This design was run with a modified .lib file in place of the original IHP SG13G2 PDK's. Gate delays, capacitances and power were changed (see the excerpt below), so these are not the results of the original IHP SG13G2. The PDK's .lef, .gds and wire RC files are unchanged.

**config.mk**
```make
export PLATFORM = ihp-sg13g2
export DESIGN_NAME = latch_shift_reader
export DESIGN_NICKNAME = d
export VERILOG_FILES = /design/src/rtl/latch_shift_reader.sv
export SDC_FILE = /design/constraint.sdc
export NUM_CORES = 1
export LEC_CHECK = 0
export BUFFER_PORTS_ARGS = -buffer_cell sg13g2_buf_1
export CAP_MARGIN = 25
export CORE_AREA = 18 18 81 84
export CTS_CLUSTER_SIZE = 5
export DETAILED_ROUTE_END_ITERATION = 12
export DIE_AREA = 0 0 99 102
export LIB_FILES = /design/modified/sg13g2_stdcell_typ_1p20V_25C.lib
export PLACE_DENSITY = 0.93
export SLEW_MARGIN = 30
export SYNTH_ARGS = -nofsm -noshare
export SYNTH_HDL_FRONTEND = slang
export SYNTH_SLANG_ARGS = --single-unit
```
**constraint.sdc**
```tcl
create_clock -name clk -period 1.6 [get_ports clk]
set_input_delay 0.24 -clock clk [delete_from_list [all_inputs] [get_ports clk]]
set_output_delay 0.24 -clock clk [all_outputs]
set_load 0.005 [all_outputs]
```
**src/rtl/latch_shift_reader.sv**
```systemverilog
// Pi-side serial reader for the TI/Pi byte latches: snapshots one selected byte on a
// load strobe and shifts it out MSB (bit 0) first, one bit per Pi shift-clock rise.
module latch_shift_reader #(
  parameter int SYNC_STAGES = 2,
  parameter int NBITS       = 8
) (
  input  logic             clk,
  input  logic             rst_n,
  input  logic [0:NBITS-1] td_in,
  input  logic [0:NBITS-1] tc_in,
  input  logic [0:NBITS-1] rd_in,
  input  logic [0:NBITS-1] rc_in,
  input  logic [1:0]       r_reg,
  input  logic             r_le,
  input  logic             r_clk,
  output logic             r_dout,
  output logic             busy,
  output logic             done
);

  localparam int CNT_W = ($clog2(NBITS) > 0) ? $clog2(NBITS) : 1;
  localparam logic [CNT_W-1:0] LAST_BIT = CNT_W'(NBITS - 1);

  typedef enum logic {
    IDLE  = 1'b0,
    SHIFT = 1'b1
  } state_t;

  // Pi pin synchronizers plus one edge-detect flop per strobe
  logic [SYNC_STAGES-1:0] le_sync_q;
  logic [SYNC_STAGES-1:0] clk_sync_q;
  logic [1:0]             sel_sync_q [SYNC_STAGES];
  logic                   le_prev_q;
  logic                   clk_prev_q;

  logic       le_s;
  logic       clk_s;
  logic [1:0] sel_s;
  logic       le_rise;
  logic       clk_rise;

  always_ff @(posedge clk) begin
    if (!rst_n) begin
      le_sync_q  <= '0;
      clk_sync_q <= '0;
      le_prev_q  <= 1'b0;
      clk_prev_q <= 1'b0;
      for (int i = 0; i < SYNC_STAGES; i++) begin
        sel_sync_q[i] <= '0;
      end
    end else begin
      // NOTE: non-blocking assignments let every stage sample its predecessor's old
      // value, so the chain really is SYNC_STAGES flops deep regardless of order.
      le_sync_q     <= {le_sync_q[SYNC_STAGES-2:0], r_le};
      clk_sync_q    <= {clk_sync_q[SYNC_STAGES-2:0], r_clk};
      le_prev_q     <= le_s;
      clk_prev_q    <= clk_s;
      sel_sync_q[0] <= r_reg;
      for (int i = 1; i < SYNC_STAGES; i++) begin
        sel_sync_q[i] <= sel_sync_q[i-1];
      end
    end
  end

  assign le_s     = le_sync_q[SYNC_STAGES-1];
  assign clk_s    = clk_sync_q[SYNC_STAGES-1];
  assign sel_s    = sel_sync_q[SYNC_STAGES-1];
  assign le_rise  = le_s & ~le_prev_q;
  assign clk_rise = clk_s & ~clk_prev_q;

  // Byte selected by the synchronized register select
  logic [0:NBITS-1] load_byte;

  always_comb begin
    load_byte = td_in;
    case (sel_s)
      2'd0: load_byte = td_in;
      2'd1: load_byte = tc_in;
      2'd2: load_byte = rd_in;
      2'd3: load_byte = rc_in;
      default: load_byte = td_in;
    endcase
  end

  state_t           state_q, state_d;
  logic [0:NBITS-1] sreg_q, sreg_d;
  logic [CNT_W-1:0] cnt_q, cnt_d;
  logic             done_d;

  always_comb begin
    // NOTE: every variable gets a default before the case so no path leaves one
    // unassigned, which would otherwise infer a latch.
    state_d = state_q;
    sreg_d  = sreg_q;
    cnt_d   = cnt_q;
    done_d  = 1'b0;
    case (state_q)
      IDLE: begin
        if (le_rise) begin
          sreg_d  = load_byte;
          cnt_d   = '0;
          state_d = SHIFT;
        end
      end
      SHIFT: begin
        // A load in the same cycle as a shift restarts the frame; the shift is dropped
        if (le_rise) begin
          sreg_d = load_byte;
          cnt_d  = '0;
        end else if (clk_rise) begin
          if (cnt_q == LAST_BIT) begin
            sreg_d  = '0;
            cnt_d   = '0;
            state_d = IDLE;
            done_d  = 1'b1;
          end else begin
            sreg_d = {sreg_q[1:NBITS-1], 1'b0};
            cnt_d  = cnt_q + CNT_W'(1);
          end
        end
      end
      default: state_d = IDLE;
    endcase
  end

  // Outputs are registered from next-state values so they move with the frame state
  always_ff @(posedge clk) begin
    if (!rst_n) begin
      state_q <= IDLE;
      sreg_q  <= '0;
      cnt_q   <= '0;
      r_dout  <= 1'b0;
      busy    <= 1'b0;
      done    <= 1'b0;
    end else begin
      state_q <= state_d;
      sreg_q  <= sreg_d;
      cnt_q   <= cnt_d;
      r_dout  <= sreg_d[0];
      busy    <= (state_d == SHIFT);
      done    <= done_d;
    end
  end

endmodule
```
**ihp-sg13g2_excerpts/config.mk**
```make
# Excerpt of ihp-sg13g2/config.mk
# The design's config.mk overrides what is set with ?=.
export DONT_USE_CELLS += \
sg13g2_lgcp_1 \
sg13g2_sighold \
sg13g2_slgcp_1 \
sg13g2_dfrbp_2
export CORE_MARGIN ?= 17.5
export PLACE_DENSITY ?= 0.65
export MIN_ROUTING_LAYER    ?= Metal2
export MAX_ROUTING_LAYER    ?= Metal5
```
**ihp-sg13g2_excerpts/tech.lef**
```lef
# Excerpt of ihp-sg13g2/lef/sg13g2_tech.lef
LAYER Metal1
  TYPE ROUTING ;
  DIRECTION HORIZONTAL ;
  PITCH 0.42 ;
  WIDTH 0.16 ;
END Metal1
LAYER Metal2
  TYPE ROUTING ;
  DIRECTION VERTICAL ;
  PITCH 0.48 ;
  WIDTH 0.20 ;
END Metal2
LAYER Metal3
  TYPE ROUTING ;
  DIRECTION HORIZONTAL ;
  PITCH 0.42 ;
  WIDTH 0.20 ;
END Metal3
LAYER Metal4
  TYPE ROUTING ;
  DIRECTION VERTICAL ;
  PITCH 0.48 ;
  WIDTH 0.20 ;
END Metal4
LAYER Metal5
  TYPE ROUTING ;
  DIRECTION HORIZONTAL ;
  PITCH 0.42 ;
  WIDTH 0.20 ;
END Metal5
# Excerpt of ihp-sg13g2/lef/sg13g2_stdcell.lef
SITE CoreSite
  CLASS CORE ;
  SIZE 0.48 BY 3.78 ;
END CoreSite
```
**ihp-sg13g2_excerpts/setRC.tcl**
```tcl
# Excerpt of ihp-sg13g2/setRC.tcl
# kohm/um and pF/um, for estimates until the routed wires are extracted.
set_layer_rc -layer Metal2 -resistance 2.53519E-03 -capacitance 1.69121E-04
set_layer_rc -layer Metal3 -resistance 1.54329E-03 -capacitance 1.82832E-04
set_layer_rc -layer Metal4 -resistance 6.31424E-04 -capacitance 1.66454E-04
set_layer_rc -layer Metal5 -resistance 6.84051E-04 -capacitance 8.57431E-05
set_wire_rc -signal -resistance 2.07259E-03 -capacitance 1.73072E-04
set_wire_rc -clock -resistance 2.48603E-03 -capacitance 1.44812E-04
```
**ihp-sg13g2_excerpts/modified/cells.lib**
```liberty
/* modified .lib: these are not the original PDK's values */
/* Excerpt of the modified library that the flow read. Cells: for some kinds of gate, the type with
   the most total area after synthesis (run 1). Some cells of the worst setup path after layout (run
   1) are included. Some of that path's arcs have their delay table, with only the index points near
   the path's slews and loads. Of an arc's conditions, only those that set its delay on the path are
   kept. Further tables are examples, with their first few index points only. Everything else is
   left out. */
/* /design/modified/sg13g2_stdcell_typ_1p20V_25C.lib (modified) */
library (sg13g2_stdcell_typ_1p20V_25C) {
  delay_model : table_lookup;
  capacitive_load_unit (1,pf);
  leakage_power_unit : "1pW";
  time_unit : "1ns";
  voltage_unit : "1V";
  nom_voltage : 1.2;
  power_lut_template (POWER_7x7ds1) {
    variable_1 : input_transition_time;
    variable_2 : total_output_net_capacitance;
  }
  lu_table_template (TIMING_DELAY_7x7ds1) {
    variable_1 : input_net_transition;
    variable_2 : total_output_net_capacitance;
  }
  power_lut_template (passive_POWER_7x1ds1) {
    variable_1 : input_transition_time;
  }
  cell (sg13g2_a21oi_1) {
    area : 9.072;
    cell_leakage_power : 51.5147;
    pin (Y) {
      direction : "output";
      function : "!((A1*A2)+B1)";
      max_capacitance : 0.3;
      timing () {
        related_pin : "B1";
        timing_sense : negative_unate;
        timing_type : combinational;
        when : "(A1 * !A2)";
        cell_rise (TIMING_DELAY_7x7ds1) {
          index_1 ("0.0186, 0.0966, 0.174");
          index_2 ("0.001, 0.0234, 0.039");
          values ( \
            "0.0504471, 0.202785, 0.306044", \
            "0.0814806, 0.242956, 0.346497", \
            "0.100392, 0.281264, 0.385885" \
          );
        }
      }
    }
    pin (A1) {
      direction : "input";
      capacitance : 0.00295364;
    }
    pin (A2) {
      direction : "input";
      capacitance : 0.0029885;
    }
    pin (B1) {
      direction : "input";
      capacitance : 0.00282072;
    }
  }
  cell (sg13g2_and2_1) {
    area : 9.072;
    cell_leakage_power : 89.4465;
    pin (X) {
      direction : "output";
      function : "(A*B)";
      max_capacitance : 0.3;
      timing () {
        related_pin : "A";
        timing_sense : positive_unate;
        timing_type : combinational;
        cell_rise (TIMING_DELAY_7x7ds1) {
          index_1 ("0.0186, 0.0966, 0.174");
          index_2 ("0.001, 0.0234, 0.039");
          values ( \
            "0.052375, 0.106715, 0.14124", \
            "0.0778049, 0.132914, 0.167379", \
            "0.0944927, 0.150254, 0.184898" \
          );
        }
      }
      internal_power () {
        related_pin : "B";
        rise_power (POWER_7x7ds1) {
          index_1 ("0.0186, 0.0966");
          index_2 ("0.001, 0.0234");
          values ( \
            "0.00882037, 0.00927466", \
            "0.00854209, 0.00894876" \
          );
        }
      }
    }
    pin (A) {
      direction : "input";
      capacitance : 0.00294937;
    }
    pin (B) {
      direction : "input";
      capacitance : 0.0029419;
    }
  }
  cell (sg13g2_buf_1) {
    area : 7.2576;
    pin (X) {
      direction : "output";
      function : "A";
      max_capacitance : 0.3;
      timing () {
        related_pin : "A";
        timing_sense : positive_unate;
        timing_type : combinational;
        cell_rise (TIMING_DELAY_7x7ds1) {
          index_1 ("0.0186, 0.0966");
          index_2 ("0.0234, 0.039");
          values ( \
            "0.116468, 0.16048", \
            "0.15072, 0.194804" \
          );
        }
      }
    }
    pin (A) {
      direction : "input";
      capacitance : 0.00212759;
    }
  }
  cell (sg13g2_buf_8) {
    area : 23.5872;
    cell_leakage_power : 602.64;
    pin (X) {
      direction : "output";
      function : "A";
      max_capacitance : 2.4;
    }
    pin (A) {
      direction : "input";
      capacitance : 0.00805183;
    }
  }
  cell (sg13g2_dfrbpq_1) {
    area : 48.9888;
    cell_leakage_power : 449.254;
    pin (Q) {
      direction : "output";
      function : "IQ";
      max_capacitance : 0.3;
      timing () {
        related_pin : "CLK";
        timing_sense : non_unate;
        timing_type : rising_edge;
        cell_rise (TIMING_DELAY_7x7ds1) {
          index_1 ("0.0186, 0.0966, 0.174");
          index_2 ("0.001, 0.0234, 0.039");
          values ( \
            "0.128176, 0.181676, 0.217195", \
            "0.158984, 0.212956, 0.24857", \
            "0.180033, 0.233905, 0.26951" \
          );
        }
      }
    }
    pin (CLK) {
      direction : "input";
      capacitance : 0.00299125;
      internal_power () {
        rise_power (passive_POWER_7x1ds1) {
          index_1 ("0.0186, 0.0966");
          values ( \
            "0.00972118, 0.00938124" \
          );
        }
      }
    }
    pin (D) {
      direction : "input";
      capacitance : 0.00153319;
    }
    pin (RESET_B) {
      direction : "input";
      capacitance : 0.00549359;
    }
    ff (IQ,IQN) {
      clear : "RESET_B'";
      clocked_on : "CLK";
      next_state : "D";
    }
  }
  cell (sg13g2_inv_1) {
    area : 5.4432;
    cell_leakage_power : 41.5821;
    pin (Y) {
      direction : "output";
      function : "!(A)";
      max_capacitance : 0.3;
      timing () {
        related_pin : "A";
        timing_sense : negative_unate;
        timing_type : combinational;
        cell_rise (TIMING_DELAY_7x7ds1) {
          index_1 ("0.0186, 0.0966");
          index_2 ("0.001, 0.0234");
          values ( \
            "0.0226212, 0.0933866", \
            "0.0438167, 0.140117" \
          );
        }
      }
    }
    pin (A) {
      direction : "input";
      capacitance : 0.00243733;
    }
  }
  cell (sg13g2_mux4_1) {
    area : 38.1024;
    cell_leakage_power : 371.98;
    pin (X) {
      direction : "output";
      function : "(A0*(!S0*!S1))+(A1*(S0*!S1))+(A2*(!S0*S1))+(A3*(S0*S1))";
      max_capacitance : 0.3;
      timing () {
        related_pin : "A0";
        timing_sense : positive_unate;
        timing_type : combinational;
        cell_rise (TIMING_DELAY_7x7ds1) {
          index_1 ("0.0186, 0.0966");
          index_2 ("0.001, 0.0234");
          values ( \
            "0.111369, 0.175912", \
            "0.138061, 0.202713" \
          );
        }
      }
      internal_power () {
        related_pin : "S1";
        rise_power (POWER_7x7ds1) {
          index_1 ("0.0186, 0.0966, 0.174");
          index_2 ("0.001, 0.0234");
          values ( \
            "0.0116009, 0.0120676", \
            "0.0120586, 0.0126239", \
            "0.0124828, 0.0129104" \
          );
        }
      }
    }
    pin (A0) {
      direction : "input";
      capacitance : 0.00258763;
    }
    pin (A1) {
      direction : "input";
      capacitance : 0.00256656;
    }
    pin (A2) {
      direction : "input";
      capacitance : 0.00258638;
    }
    pin (A3) {
      direction : "input";
      capacitance : 0.00264381;
    }
    pin (S0) {
      direction : "input";
      capacitance : 0.00767137;
    }
    pin (S1) {
      direction : "input";
      capacitance : 0.00466679;
    }
  }
  cell (sg13g2_nand2_2) {
    area : 10.8864;
    pin (Y) {
      direction : "output";
      function : "!(A*B)";
      max_capacitance : 0.6;
      timing () {
        related_pin : "B";
        timing_sense : negative_unate;
        timing_type : combinational;
        cell_rise (TIMING_DELAY_7x7ds1) {
          index_1 ("0.174, 0.3294");
          index_2 ("0.001, 0.0468");
          values ( \
            "0.0507955, 0.139478", \
            "0.0644579, 0.184517" \
          );
        }
      }
    }
    pin (A) {
      direction : "input";
      capacitance : 0.00514429;
    }
    pin (B) {
      direction : "input";
      capacitance : 0.00525608;
    }
  }
  cell (sg13g2_nand2b_1) {
    area : 9.072;
    cell_leakage_power : 120.901;
    pin (Y) {
      direction : "output";
      function : "!(!A_N*B)";
      max_capacitance : 0.3;
    }
    pin (A_N) {
      direction : "input";
      capacitance : 0.00206281;
    }
    pin (B) {
      direction : "input";
      capacitance : 0.00278334;
    }
  }
  cell (sg13g2_nand3b_1) {
    area : 12.7008;
    pin (Y) {
      direction : "output";
      function : "!(!A_N*B*C)";
      max_capacitance : 0.3;
      timing () {
        related_pin : "B";
        timing_sense : negative_unate;
        timing_type : combinational;
        cell_fall (TIMING_DELAY_7x7ds1) {
          index_1 ("0.0186, 0.0966");
          index_2 ("0.001, 0.0234, 0.039, 0.0648");
          values ( \
            "0.0466721, 0.159709, 0.237168, 0.365047", \
            "0.0672532, 0.187529, 0.265373, 0.393569" \
          );
        }
      }
    }
    pin (A_N) {
      direction : "input";
      capacitance : 0.00204476;
    }
    pin (B) {
      direction : "input";
      capacitance : 0.00273524;
    }
    pin (C) {
      direction : "input";
      capacitance : 0.00275065;
    }
  }
  cell (sg13g2_nor2_1) {
    area : 7.2576;
    cell_leakage_power : 66.3388;
    pin (Y) {
      direction : "output";
      function : "!(A+B)";
      max_capacitance : 0.3;
      timing () {
        related_pin : "A";
        timing_sense : negative_unate;
        timing_type : combinational;
        cell_rise (TIMING_DELAY_7x7ds1) {
          index_1 ("0.0186, 0.0966, 0.174");
          index_2 ("0.001, 0.0234");
          values ( \
            "0.0369142, 0.152167", \
            "0.0577373, 0.179555", \
            "0.0690518, 0.203452" \
          );
        }
      }
    }
    pin (A) {
      direction : "input";
      capacitance : 0.00282783;
    }
    pin (B) {
      direction : "input";
      capacitance : 0.00271473;
    }
  }
  cell (sg13g2_o21ai_1) {
    area : 9.072;
    cell_leakage_power : 55.7216;
    pin (Y) {
      direction : "output";
      function : "!((A1+A2)*B1)";
      max_capacitance : 0.3;
      timing () {
        related_pin : "A2";
        timing_sense : negative_unate;
        timing_type : combinational;
        cell_fall (TIMING_DELAY_7x7ds1) {
          index_1 ("0.0966, 0.174, 0.3294");
          index_2 ("0.001, 0.0234");
          values ( \
            "0.0588117, 0.158617", \
            "0.070755, 0.185793", \
            "0.0848837, 0.229556" \
          );
        }
      }
    }
    pin (A1) {
      direction : "input";
      capacitance : 0.00273096;
    }
    pin (A2) {
      direction : "input";
      capacitance : 0.00270589;
    }
    pin (B1) {
      direction : "input";
      capacitance : 0.0025998;
    }
  }
  cell (sg13g2_tiehi) {
    area : 7.2576;
    cell_leakage_power : 35.4203;
    pin (L_HI) {
      direction : "output";
      function : "1";
    }
  }
  cell (sg13g2_xnor2_1) {
    area : 14.5152;
    cell_leakage_power : 130.494;
    pin (Y) {
      direction : "output";
      function : "!(A^B)";
      max_capacitance : 0.3;
      timing () {
        related_pin : "A";
        timing_sense : non_unate;
        timing_type : combinational;
        cell_rise (TIMING_DELAY_7x7ds1) {
          index_1 ("0.0186, 0.0966, 0.174");
          index_2 ("0.001, 0.0234");
          values ( \
            "0.042429, 0.145404", \
            "0.0639115, 0.170495", \
            "0.0772568, 0.192166" \
          );
        }
      }
    }
    pin (A) {
      direction : "input";
      capacitance : 0.00455365;
    }
    pin (B) {
      direction : "input";
      capacitance : 0.00412153;
    }
  }
}
```
The following results are with the modified .lib, not the original.
[Use of the excerpt's cells after synthesis (run 1)]
Cells by type
  dfrbpq_1: count 23, area of all instances 1126.7 µm²
  mux4_1: count 8, area of all instances 304.8 µm²
  and2_1: count 10, area of all instances 90.7 µm²
  a21oi_1: count 9, area of all instances 81.6 µm²
  o21ai_1: count 8, area of all instances 72.6 µm²
  buf_8: count 2, area of all instances 47.2 µm²
  xnor2_1: count 3, area of all instances 43.5 µm²
  nor2_1: count 4, area of all instances 29.0 µm²
  nand2b_1: count 2, area of all instances 18.1 µm²
  inv_1: count 3, area of all instances 16.3 µm²
  nand3b_1: count 1, area of all instances 12.7 µm²
  nand2_2: count 1, area of all instances 10.9 µm²
  buf_1: count 1, area of all instances 7.3 µm²
  tiehi: count 1, area of all instances 7.3 µm²
  other types (8): count 18, area of all instances 199.3 µm²
  total: count 94, area of all instances 2068.2 µm²

[Cell delays on the worst setup path of the routed design (run 1)]
With extracted wires. A load is pins plus wire; the timer also models wire resistance, so a delay can differ from the table's value at that load.
Start of the path
  kind: register to register
  clock arrival at the launching flip-flop: 0.1960 ns
Arc by arc
  dfrbpq_1: timing arc CLK->Q, transitions rise->rise, wire delay to the input 0.0000 ns, input transition 0.0629 ns, fanout 5, output load 0.0184 pF, arc delay 0.1873 ns, arrival at the output 0.3833 ns
  nand3b_1: timing arc B->Y, transitions rise->fall, wire delay to the input 0.0001 ns, input transition 0.0676 ns, fanout 5, output load 0.0244 pF, arc delay 0.1818 ns, arrival at the output 0.5652 ns
  nand2_2: timing arc B->Y, transitions fall->rise, wire delay to the input 0.0002 ns, input transition 0.1822 ns, fanout 7, output load 0.0282 pF, arc delay 0.1048 ns, arrival at the output 0.6702 ns
  buf_1: timing arc A->X, transitions rise->rise, wire delay to the input 0.0004 ns, input transition 0.0811 ns, fanout 8, output load 0.0330 pF, arc delay 0.1707 ns, arrival at the output 0.8413 ns
  o21ai_1: timing arc A2->Y, transitions rise->fall, wire delay to the input 0.0003 ns, input transition 0.1414 ns, fanout 1, output load 0.0062 pF, arc delay 0.0909 ns, arrival at the output 0.9325 ns
  a21oi_1: timing arc B1->Y, transitions fall->rise, wire delay to the input 0.0001 ns, input transition 0.0619 ns, fanout 1, output load 0.0044 pF, arc delay 0.0916 ns, arrival at the output 1.0242 ns
At the end point
  arrival time: 1.0242 ns
  data required time: 1.6917 ns
  slack: 0.6674 ns

The following results are with the modified .lib, not the original.
==> results of run 1 <==
-- power by group --
group          internal (mW)  total [mW]  switching (mW)
Sequential             0.702       0.713          0.0112
Combinational         0.0625       0.102          0.0398
Clock                  0.100       0.216           0.116
-- synthesized netlist by cell type --
| cell | number |
|---|---|
| and3_1 | 1 |
| nand2b_2 | 1 |
| nor3_1 | 1 |
| nand2_1 | 2 |
| nand3b_1 | 1 |
| inv_1 | 3 |
| o21ai_1 | 8 |
| buf_4 | 3 |
| nand2_2 | 1 |
| dfrbpq_1 | 23 |
| tiehi | 1 |
| and2_1 | 10 |
| buf_1 | 1 |
| nand3_1 | 2 |
| nor2_1 | 4 |
| xnor2_1 | 3 |
| buf_8 | 2 |
| nand2b_1 | 2 |
| a21oi_1 | 9 |
| a22oi_1 | 7 |
| nor4_1 | 1 |
| mux4_1 | 8 |
-- per-layer routing --
metal / track usage / part of all wire / up-vias
Metal1: - / - / 472
Metal2: 0.192 / 0.62 / 394
Metal3: 0.0650 / 0.31 / 51
Metal4: 0.00188 / 0.075 / 0
Metal5: 0 / 0 / -
-- through the flow --
step	total power, mW	utilization	hold WS (ns)	setup WS [ns]
floorplan	0.796	-	0.202	0.912
global placement	0.820	0.609	0.202	0.763
detailed placement	0.827	0.609	0.204	0.684
CTS	1.04	0.624	0.150	0.665
global route	1.07	0.624	0.140	0.552
finish	1.03	0.624	0.158	0.667
-- kinds of logic after synthesis --
family,after synthesis
mux,8
other cells,1
compound gates,24
xor+xnor,3
buf+inv,9
simple gates,26
flops,23
-- registers in the layout, indices dropped and copies added, names as in the netlist, 2 cells and up --
register	count
cnt_q	3
sel_sync_q	4
le_sync_q	2
sreg_q	7
clk_sync_q	2
-- area by class of cell --
cell class	instances	area, µm²
inverter	3	16.3
multi-input combinational	61	820
fill	203	1510
timing repair buffer	43	312
tie	23	167
clock buffer	6	59.9
sequential	23	1130
-- final timing paths --
| check | cells past startpoint | slack [ns] | endpoint | from |
|---|---|---|---|---|
| hold / removal | 2 | 0.16 | sel_sync_q[0][0] | r_reg[0] |
| hold reg to reg | 1 | 0.22 | clk_sync_q[1] | clk_sync_q[0] |
| setup / recovery | 5 | 0.67 | r_dout | state_q |
| setup reg to reg | 5 | 0.67 | r_dout | state_q |
==> out/metrics.csv, run 1 <==
stage,metric,value,unit
timing,max_slew_margin,0.892,
global_route,grt_pass1_vias,906,
drt,drc,0,
global_route,overflow,0,
timing,skew,0.00799,ns
critical_path,worstPathArrival,1.02,ns
placement,dp_hpwl,3.45,mm
drt,wl_metal4,307,µm
critical_path,critical-path-slowest-cell,dfrbpq_1,
placement,port_buffers,40,
finish,nets,198,
critical_path,cp_num_buf_inv,1,
timing,tns,0,ns
timing,fmax,1070,MHz
drt,wirelength,4.07,mm
critical_path,critPathMaxStageDelay,0.19,ns
cts,clock_sinks,23,
critical_path,path_cells,nand3b_1 > nand2_2 > buf_1 > o21ai_1 > a21oi_1,
critical_path,cp_max_fo,8,
run_status,status,"finished, final reports clean",
critical_path,critPathKind,flip-flop to flip-flop,
finish,area_growth_syn_to_layout,21.0,%
floorplanning,tapCellCount,0,
cts,htreeDepth,2,
critical_path,cp-end-kind,flip-flop,
global_route,grt_use_total,0.0612,
logic_synthesis,synth_cell_types,22,
timing,slew_violations,0,
placement,gp_congestion,0.537,
timing,drv_fanout,0,
drt,wl_metal3,1.24,mm
floorplanning,io_pins,41,
drt,wl_metal2,2.52,mm
finish,fin_area,2500,µm²
cts,cts_hold_repair.buffers,0,
logic_synthesis,synth_compound_area_frac,0.111,
cts,numCtsBuffers,5,
floorplanning,initial_core_util,0.516,
cts,root_buffer,buf_2,
critical_path,crit_family,simple AND/OR/NAND/NOR gates,
drt,drt_iter0_drc,122,
timing,fin_crit_sh,0.583,
floorplanning,die_width,99,µm
pwr,cellPowerDensity,412,nW/µm²
logic_synthesis,netlist.area_leader.share,0.545,
cts,cts_tree,built,
cts,cts_setup_buffers,0,
global_route,grt_max_degree,9,
timing,finalHoldViolations,0,
drt,vias,917,
pwr,ir_drop,0.00591,V
logic_synthesis,synth-simple-area-share,0.117,
timing,min_period,0.933,ns
pwr,p_leak,69.9,nW
logic_synthesis,yosys.area.top_type,dfrbpq_1,
finish,final_common_cell,buf_1,
logic_synthesis,synth_area_leaders,"dfrbpq_1 54%, mux4_1 15%, and2_1 4.4%",
cts,post_cts_resized,0,
placement,place_inst,153,
logic_synthesis,synth.avg_cell_area,22.0,µm²
placement,placedInstanceArea,2440,µm²
logic_synthesis,yosysWarnings,1,
finish,diodes,0,
critical_path,cp-start-kind,flip-flop,
drt,ant_nets,0,
floorplanning,fp-row-count,17,
cts,clockBufferDepth,2,
cts,insertion_delay,0.20,ns
finish,final_cells,159,
floorplanning,die_h,102,µm
logic_synthesis,ys_ff_latch,23,
floorplanning,die_area,10100,µm²
logic_synthesis,syn_area,2070,µm²
finish,drive_gt1_frac,0.0503,
finish,final_cell_mix,"43 x buf_1, 23 x dfrbpq_1, 23 x tiehi, 10 x and2_1, 9 x a21oi_1",
logic_synthesis,synth-xor-area-share,0.0211,
cts,cts.clk_slew.worst_paths,0.07,ns
global_route,antenna_found_initial,0,
floorplanning,core_area,4010,µm²
logic_synthesis,synth-seq-area-share,0.545,
timing,rsz0062_at_grt,no,
drt,viasPerCell,5.77,
drt,wl_per_cell,25.6,µm
logic_synthesis,synthCells,94,
critical_path,cp_data_required_time,1.69,ns
drt,firstDrtPassIters,4,
global_route,grt_pass1_wl,6.39,mm
flow_run,cap_violations,0,
timing,tightest_slew,0.270,ns
logic_synthesis,synth_mux_area_frac,0.147,
timing,setup_viol,0,
logic_synthesis,synth_comb_area_leader,multiplexers,
min_path,min_path_type,input pin to flip-flop,
No activity file was read; power rests on OpenSTA's default activity.
==> run 2: changes to the inputs <==
--- a/config.mk
+++ b/config.mk
@@ -7,12 +7,11 @@
 export LEC_CHECK = 0
 export BUFFER_PORTS_ARGS = -buffer_cell sg13g2_buf_1
 export CAP_MARGIN = 25
-export CORE_AREA = 18 18 81 84
+export CORE_UTILIZATION = 51
 export CTS_CLUSTER_SIZE = 5
 export DETAILED_ROUTE_END_ITERATION = 12
-export DIE_AREA = 0 0 99 102
 export LIB_FILES = /design/modified/sg13g2_stdcell_typ_1p20V_25C.lib
-export PLACE_DENSITY = 0.93
+export PLACE_DENSITY = 0.9
 export SLEW_MARGIN = 30
 export SYNTH_ARGS = -nofsm -noshare
 export SYNTH_HDL_FRONTEND = slang
==> constraint.sdc (replaced) <==
create_clock -name clk -period 0.98 [get_ports clk]
set_input_delay 0.147 -clock clk [delete_from_list [all_inputs] [get_ports clk]]
set_output_delay 0.147 -clock clk [all_outputs]
set_load 0.005 [all_outputs]
The following results are with the modified .lib, not the original.
==> out/metrics.csv, run 2 (same netlist as run 1, synthesis figures left out) <==
stage,metric,value,unit,change
run_status,status,"finished, final reports clean",,
critical_path,critPathKind,flip-flop to flip-flop,,
cts,clock_sinks,23,,unchanged
global_route,grt_max_degree,9,,unchanged
timing,max_slew_margin,0.897,,+0.00468
floorplanning,die_h,98.7,µm,-3.2%
finish,final_common_cell,buf_1,,
finish,area_growth_syn_to_layout,21.4,%,
cts,post_cts_resized,0,,unchanged
global_route,antenna_found_initial,0,,unchanged
finish,largest_register_ffs,7,,unchanged
finish,fin_area,2510,µm²,+0.36%
finish,n_fill_cell,186,,-8.4%
timing,skew,0.00376,ns,-0.00422 ns
timing,setup_viol,0,,unchanged
cts,insertion_delay,0.20,ns,about the same
floorplanning,initial_core_util,0.540,,+0.0239
critical_path,worstPathArrival,0.98,ns,-0.04 ns
global_route,grt_use_total,0.0596,,-0.00162
critical_path,cp_data_required_time,1.08,ns,-0.61 ns
pwr,p_leak,62.8,nW,-10%
cts,root_buffer,buf_2,,
floorplanning,fp-row-count,16,,-1
flow_run,cap_violations,0,,unchanged
cts,clockBufferDepth,2,,unchanged
finish,final_util,0.655,,+0.0313
timing,min_period,0.878,ns,-0.0549 ns
timing,finalHoldViolations,0,,unchanged
drt,vias,910,,-0.76%
placement,dp_hpwl,3.33,mm,-3.6%
timing,fin_crit_sh,0.896,,+0.313
min_path,min_path_type,input pin to flip-flop,,
timing,tightest_slew,0.258,ns,-0.0117 ns
cts,numCtsBuffers,5,,unchanged
timing,slew_violations,0,,unchanged
floorplanning,die_width,98.7,µm,-0.32%
floorplanning,die_area,9740,µm²,-3.6%
finish,top_regs,"sreg_q (7), sel_sync_q (4), cnt_q (3)",,
cts,cts.clk_slew.worst_paths,0.07,ns,about the same
placement,port_buffers,40,,unchanged
cts,htreeDepth,2,,unchanged
global_route,grt_pass1_vias,947,,+4.5%
drt,viasPerCell,5.69,,-1.4%
critical_path,cp-end-kind,flip-flop,,
drt,wl_per_cell,24.5,µm,-4.4%
critical_path,cp_max_fo,8,,unchanged
finish,largest_register,sreg_q,,
critical_path,r2r_slack,0.10,ns,-0.57 ns
drt,ant_nets,0,,unchanged
drt,firstDrtPassIters,4,,unchanged
critical_path,cp-start-kind,flip-flop,,
pwr,ir_drop,0.00888,V,+50%
drt,wirelength,3.92,mm,-3.8%
timing,rsz0062_at_grt,no,,
placement,placedInstanceArea,2450,µm²,+0.37%
cts,cts_hold_repair.buffers,0,,unchanged
cts,cts_tree,built,,
floorplanning,io_pins,41,,unchanged
drt,drc,0,,unchanged
global_route,overflow,0,,unchanged
placement,gp_congestion,0.537,,-0.11%
finish,drive_gt1_frac,0.0563,,+0.00594
finish,diodes,0,,unchanged
finish,nets,199,,+0.51%
timing,fmax,1140,MHz,+6.2%
pwr,cellPowerDensity,671,nW/µm²,+63%
timing,drv_fanout,0,,unchanged
floorplanning,tapCellCount,0,,unchanged
finish,multi_input_area,820,µm²,unchanged
timing,tns,0,ns,unchanged
finish,final_cell_mix,"43 x buf_1, 23 x dfrbpq_1, 23 x tiehi, 10 x and2_1, 9 x a21oi_1",,
cts,cts_setup_buffers,0,,unchanged
floorplanning,core_area,3830,µm²,-4.4%
finish,regArea,1130,µm²,unchanged
pwr,total_power,1.69,mW,+64%
drt,drt_iter0_drc,68,,-44%
global_route,grt_pass1_wl,5.99,mm,-6.2%
## run 2: changes by cell type in the layout (fill, tap and decap cells not counted)
cell | previous run | this run
buf_2 | 5 | 6
## run 2: layout make-up
cell class,instances,share of cell area
Tie cell,23,0.0665
Multi-Input combinational cell,61,0.327
Sequential cell,23,0.449
Inverter,3,0.00650
Timing Repair Buffer,44,0.128
Clock buffer,6,0.0238
## run 2: report_power, final
group          total, mW  internal (mW)  switching, mW
registers           1.16           1.14         0.0182
clock network      0.358          0.164          0.194
logic              0.165          0.102         0.0629
## run 2: per-layer routing
metal   vias to the layer above  track usage  wire [µm]
Metal5                        -            0          0
Metal2                      395        0.165       2350
Metal4                        0      0.00770        208
Metal1                      475            -          -
Metal3                       40       0.0778       1360
## run 2: final timing paths
path | startpoint | end | cells after the start
worst min-delay path | r_reg[1] | sel_sync_q[0][1] | 2
worst min register to register | le_sync_q[0] | le_sync_q[1] | 1
worst max register to register | sel_sync_q[0][3] | sreg_q[5] | 3
worst max-delay path | sel_sync_q[0][3] | sreg_q[5] | 3
## run 2: stage by stage
stage	hold WS (ns)	std cells	setup slack (ns)
floorplan	0.202	116	0.292
global placement	0.203	154	0.174
detailed placement	0.205	154	0.120
CTS	0.0631	160	0.0993
global route	0.0394	160	0.0348
finish	0.0702	160	0.102
## run 2: worst max-delay path, stage by stage (launching register included)
cell      delay, ns
dfrbpq_1       0.32
mux4_1         0.25
a22oi_1        0.10
a21oi_1        0.11
==> run 3: changes to the inputs <==
--- a/config.mk
+++ b/config.mk
@@ -7,11 +7,12 @@
 export LEC_CHECK = 0
 export BUFFER_PORTS_ARGS = -buffer_cell sg13g2_buf_1
 export CAP_MARGIN = 25
-export CORE_UTILIZATION = 51
+export CORE_UTILIZATION = 35
+export CTS_CLUSTER_DIAMETER = 60
 export CTS_CLUSTER_SIZE = 5
 export DETAILED_ROUTE_END_ITERATION = 12
 export LIB_FILES = /design/modified/sg13g2_stdcell_typ_1p20V_25C.lib
-export PLACE_DENSITY = 0.9
+export PLACE_DENSITY = 0.68
 export SLEW_MARGIN = 30
 export SYNTH_ARGS = -nofsm -noshare
 export SYNTH_HDL_FRONTEND = slang
The following results are with the modified .lib, not the original.
==> out/metrics.csv, run 3 (same netlist as run 1, synthesis figures left out) <==
stage,metric,value,unit,change
timing,tns,0,ns,unchanged
floorplanning,fp-row-count,19,,+3
critical_path,critPathKind,flip-flop to flip-flop,,
drt,wl_metal2,2.40,mm,+2.2%
global_route,grt_use_total,0.0472,,-0.0124
pwr,p_leak,124,nW,+98%
timing,fin_crit_sh,0.882,,-0.0133
drt,drt_iter0_drc,54,,-21%
finish,area_growth_syn_to_layout,23.3,%,
min_path,hold_end,le_sync_q[0],,
critical_path,cp_data_required_time,1.07,ns,about the same
critical_path,cp-start-kind,flip-flop,,
timing,slew_violations,0,,unchanged
finish,multi_input_area,820,µm²,unchanged
finish,top_regs,"sreg_q (7), sel_sync_q (4), cnt_q (3)",,
floorplanning,die_area,12500,µm²,+29%
timing,max_slew_margin,0.896,,-0.00115
drt,wl_metal3,1.47,mm,+8.5%
timing,drv_fanout,0,,unchanged
timing,min_period,0.865,ns,-0.0131 ns
timing,fmax,1160,MHz,+1.5%
pwr,power.net_switching,281,µW,+2.2%
timing,setup_viol,0,,unchanged
finish,final_common_cell,buf_1,,
drt,drc,0,,unchanged
cts,numCtsBuffers,5,,unchanged
global_route,antenna_found_initial,0,,unchanged
floorplanning,core_area,5480,µm²,+43%
cts,insertion_delay,0.19,ns,about the same
placement,dp_slack,0.120,ns,-0.0000110 ns
cts,root_buffer,buf_4,,
global_route,grt_pass1_vias,971,,+2.5%
flow_run,cap_violations,0,,unchanged
run_status,status,"finished, final reports clean",,
min_path,hold_depth,2,,unchanged
finish,n_fill_cell,322,,+73%
cts,cts_hold_repair.buffers,0,,unchanged
placement,port_buffers,40,,unchanged
floorplanning,tapCellCount,0,,unchanged
drt,vias,861,,-5.4%
pwr,power.internal,1.52,mW,+7.8%
floorplanning,die_width,112,µm,+13%
floorplanning,initial_core_util,0.377,,-0.162
critical_path,path_cells,mux4_1 > a22oi_1 > a21oi_1,,
finish,final_util,0.465,,-0.190
cts,htreeDepth,2,,unchanged
timing,finalHoldViolations,0,,unchanged
finish,regArea,1130,µm²,unchanged
pwr,p_seq_frac,0.649,,-0.041
placement,dp_hpwl,3.35,mm,+0.63%
pwr,switching_share,0.156,,-0.00718
pwr,ir_drop,0.00775,V,-13%
global_route,overflow,0,,unchanged
cts,clock_sinks,23,,unchanged
timing,fin_ws,0.115,ns,+0.0131 ns
global_route,grt_pass1_wl,6.39,mm,+6.7%
finish,diodes,0,,unchanged
drt,ant_nets,0,,unchanged
cts,post_cts_resized,0,,unchanged
finish,final_cell_mix,"44 x buf_1, 23 x dfrbpq_1, 23 x tiehi, 10 x and2_1, 9 x a21oi_1",,
critical_path,cp_num_buf_inv,0,,unchanged
cts,cts.clk_slew.worst_paths,0.04,ns,-0.03 ns
critical_path,r2r-end,sreg_q[4],,
finish,drive_gt1_frac,0.0559,,-0.000349
placement,gp_congestion,0.560,,+4.2%
floorplanning,die_h,112,µm,+13%
critical_path,rr_worst_depth,3,,unchanged
drt,wirelength,3.95,mm,+0.84%
cts,cts_setup_buffers,0,,unchanged
cts,cts_tree,built,,
cts,clockBufferDepth,2,,unchanged
critical_path,cp-end-kind,flip-flop,,
critical_path,cp_max_fo,8,,unchanged
critical_path,critPathMaxStageDelay,0.31,ns,about the same
pwr,cellPowerDensity,706,nW/µm²,+5.2%
timing,tightest_slew,0.261,ns,+0.00287 ns
critical_path,critical-path-slowest-cell,dfrbpq_1,,
critical_path,worstPathArrival,0.95,ns,-0.03 ns
pwr,power_frac_clock,0.259,,+0.047
finish,largest_register_ffs,7,,unchanged
floorplanning,io_pins,41,,unchanged
timing,rsz0062_at_grt,no,,
finish,nets,200,,+0.50%
min_path,holdCritStartpoint,r_le,,
critical_path,reg2reg_from,sel_sync_q[0][3],,
timing,skew,0.00364,ns,-0.000127 ns
drt,wl_metal4,75,µm,-64%
pwr,pwr-share-comb,0.092,,-0.006
critical_path,crit_family,flip-flops,,
drt,wl_per_cell,24.5,µm,+0.22%
drt,viasPerCell,5.35,,-6.0%
global_route,grt_max_degree,9,,unchanged
critical_path,r2r_slack,0.12,ns,about the same
drt,firstDrtPassIters,4,,unchanged
finish,largest_register,sreg_q,,
min_path,min_path_type,input pin to flip-flop,,
## run 3: layer usage
metal	GRT usage	part of all wire	vias up
Metal1	-	-	478
Metal2	0.133	0.61	360
Metal3	0.0649	0.37	23
Metal4	0	0.019	0
Metal5	0	0	-
## run 3: area by class of cell
cell class,instances,area share
clock buffer,6,0.0341
inverter,3,0.00640
multi-input combinational,61,0.321
sequential,23,0.442
tie,23,0.0654
timing repair buffer,45,0.131
## run 3: how the worst max path moves through the flow
stage / startpoint / to / slack, ns / cells after the start
finish: sel_sync_q[0][3] / sreg_q[4] / 0.12 / 3
CTS: sel_sync_q[0][3] / sreg_q[4] / 0.11 / 3
floorplan: sel_sync_q[0][2] / sreg_q[1] / 0.29 / 4
global placement: sel_sync_q[0][3] / r_dout / 0.17 / 3
detailed placement: sel_sync_q[0][3] / sreg_q[4] / 0.12 / 3
global route: sel_sync_q[0][3] / sreg_q[4] / 0.04 / 3
## run 3: worst register-to-register path, stage by stage, from the launching register on
cell      delay [ns]
dfrbpq_1        0.31
mux4_1          0.24
a22oi_1         0.11
a21oi_1         0.10
## run 3: stage by stage
stage | instances | hold slack [ns] | cell area, µm² | power, mW
2_1_floorplan | 116 | 0.202 | 2230 | 1.30
4_1_cts | 161 | 0.0792 | 2550 | 1.82
3_3_place_gp | 155 | 0.202 | 2460 | 1.34
6_report | 161 | 0.0860 | 2550 | 1.80
3_5_place_dp | 155 | 0.204 | 2460 | 1.35
5_1_grt | 161 | 0.0703 | 2550 | 1.88
## run 3: power groups by stage
| stage | clock network (mW) | registers, mW | logic, mW |
|---|---|---|---|
| floorplan | 0 | 1.17 | 0.126 |
| global placement | 0 | 1.18 | 0.160 |
| detailed placement | 0 | 1.18 | 0.165 |
| CTS | 0.486 | 1.17 | 0.166 |
| global route | 0.528 | 1.17 | 0.184 |
| finish | 0.466 | 1.17 | 0.166 |
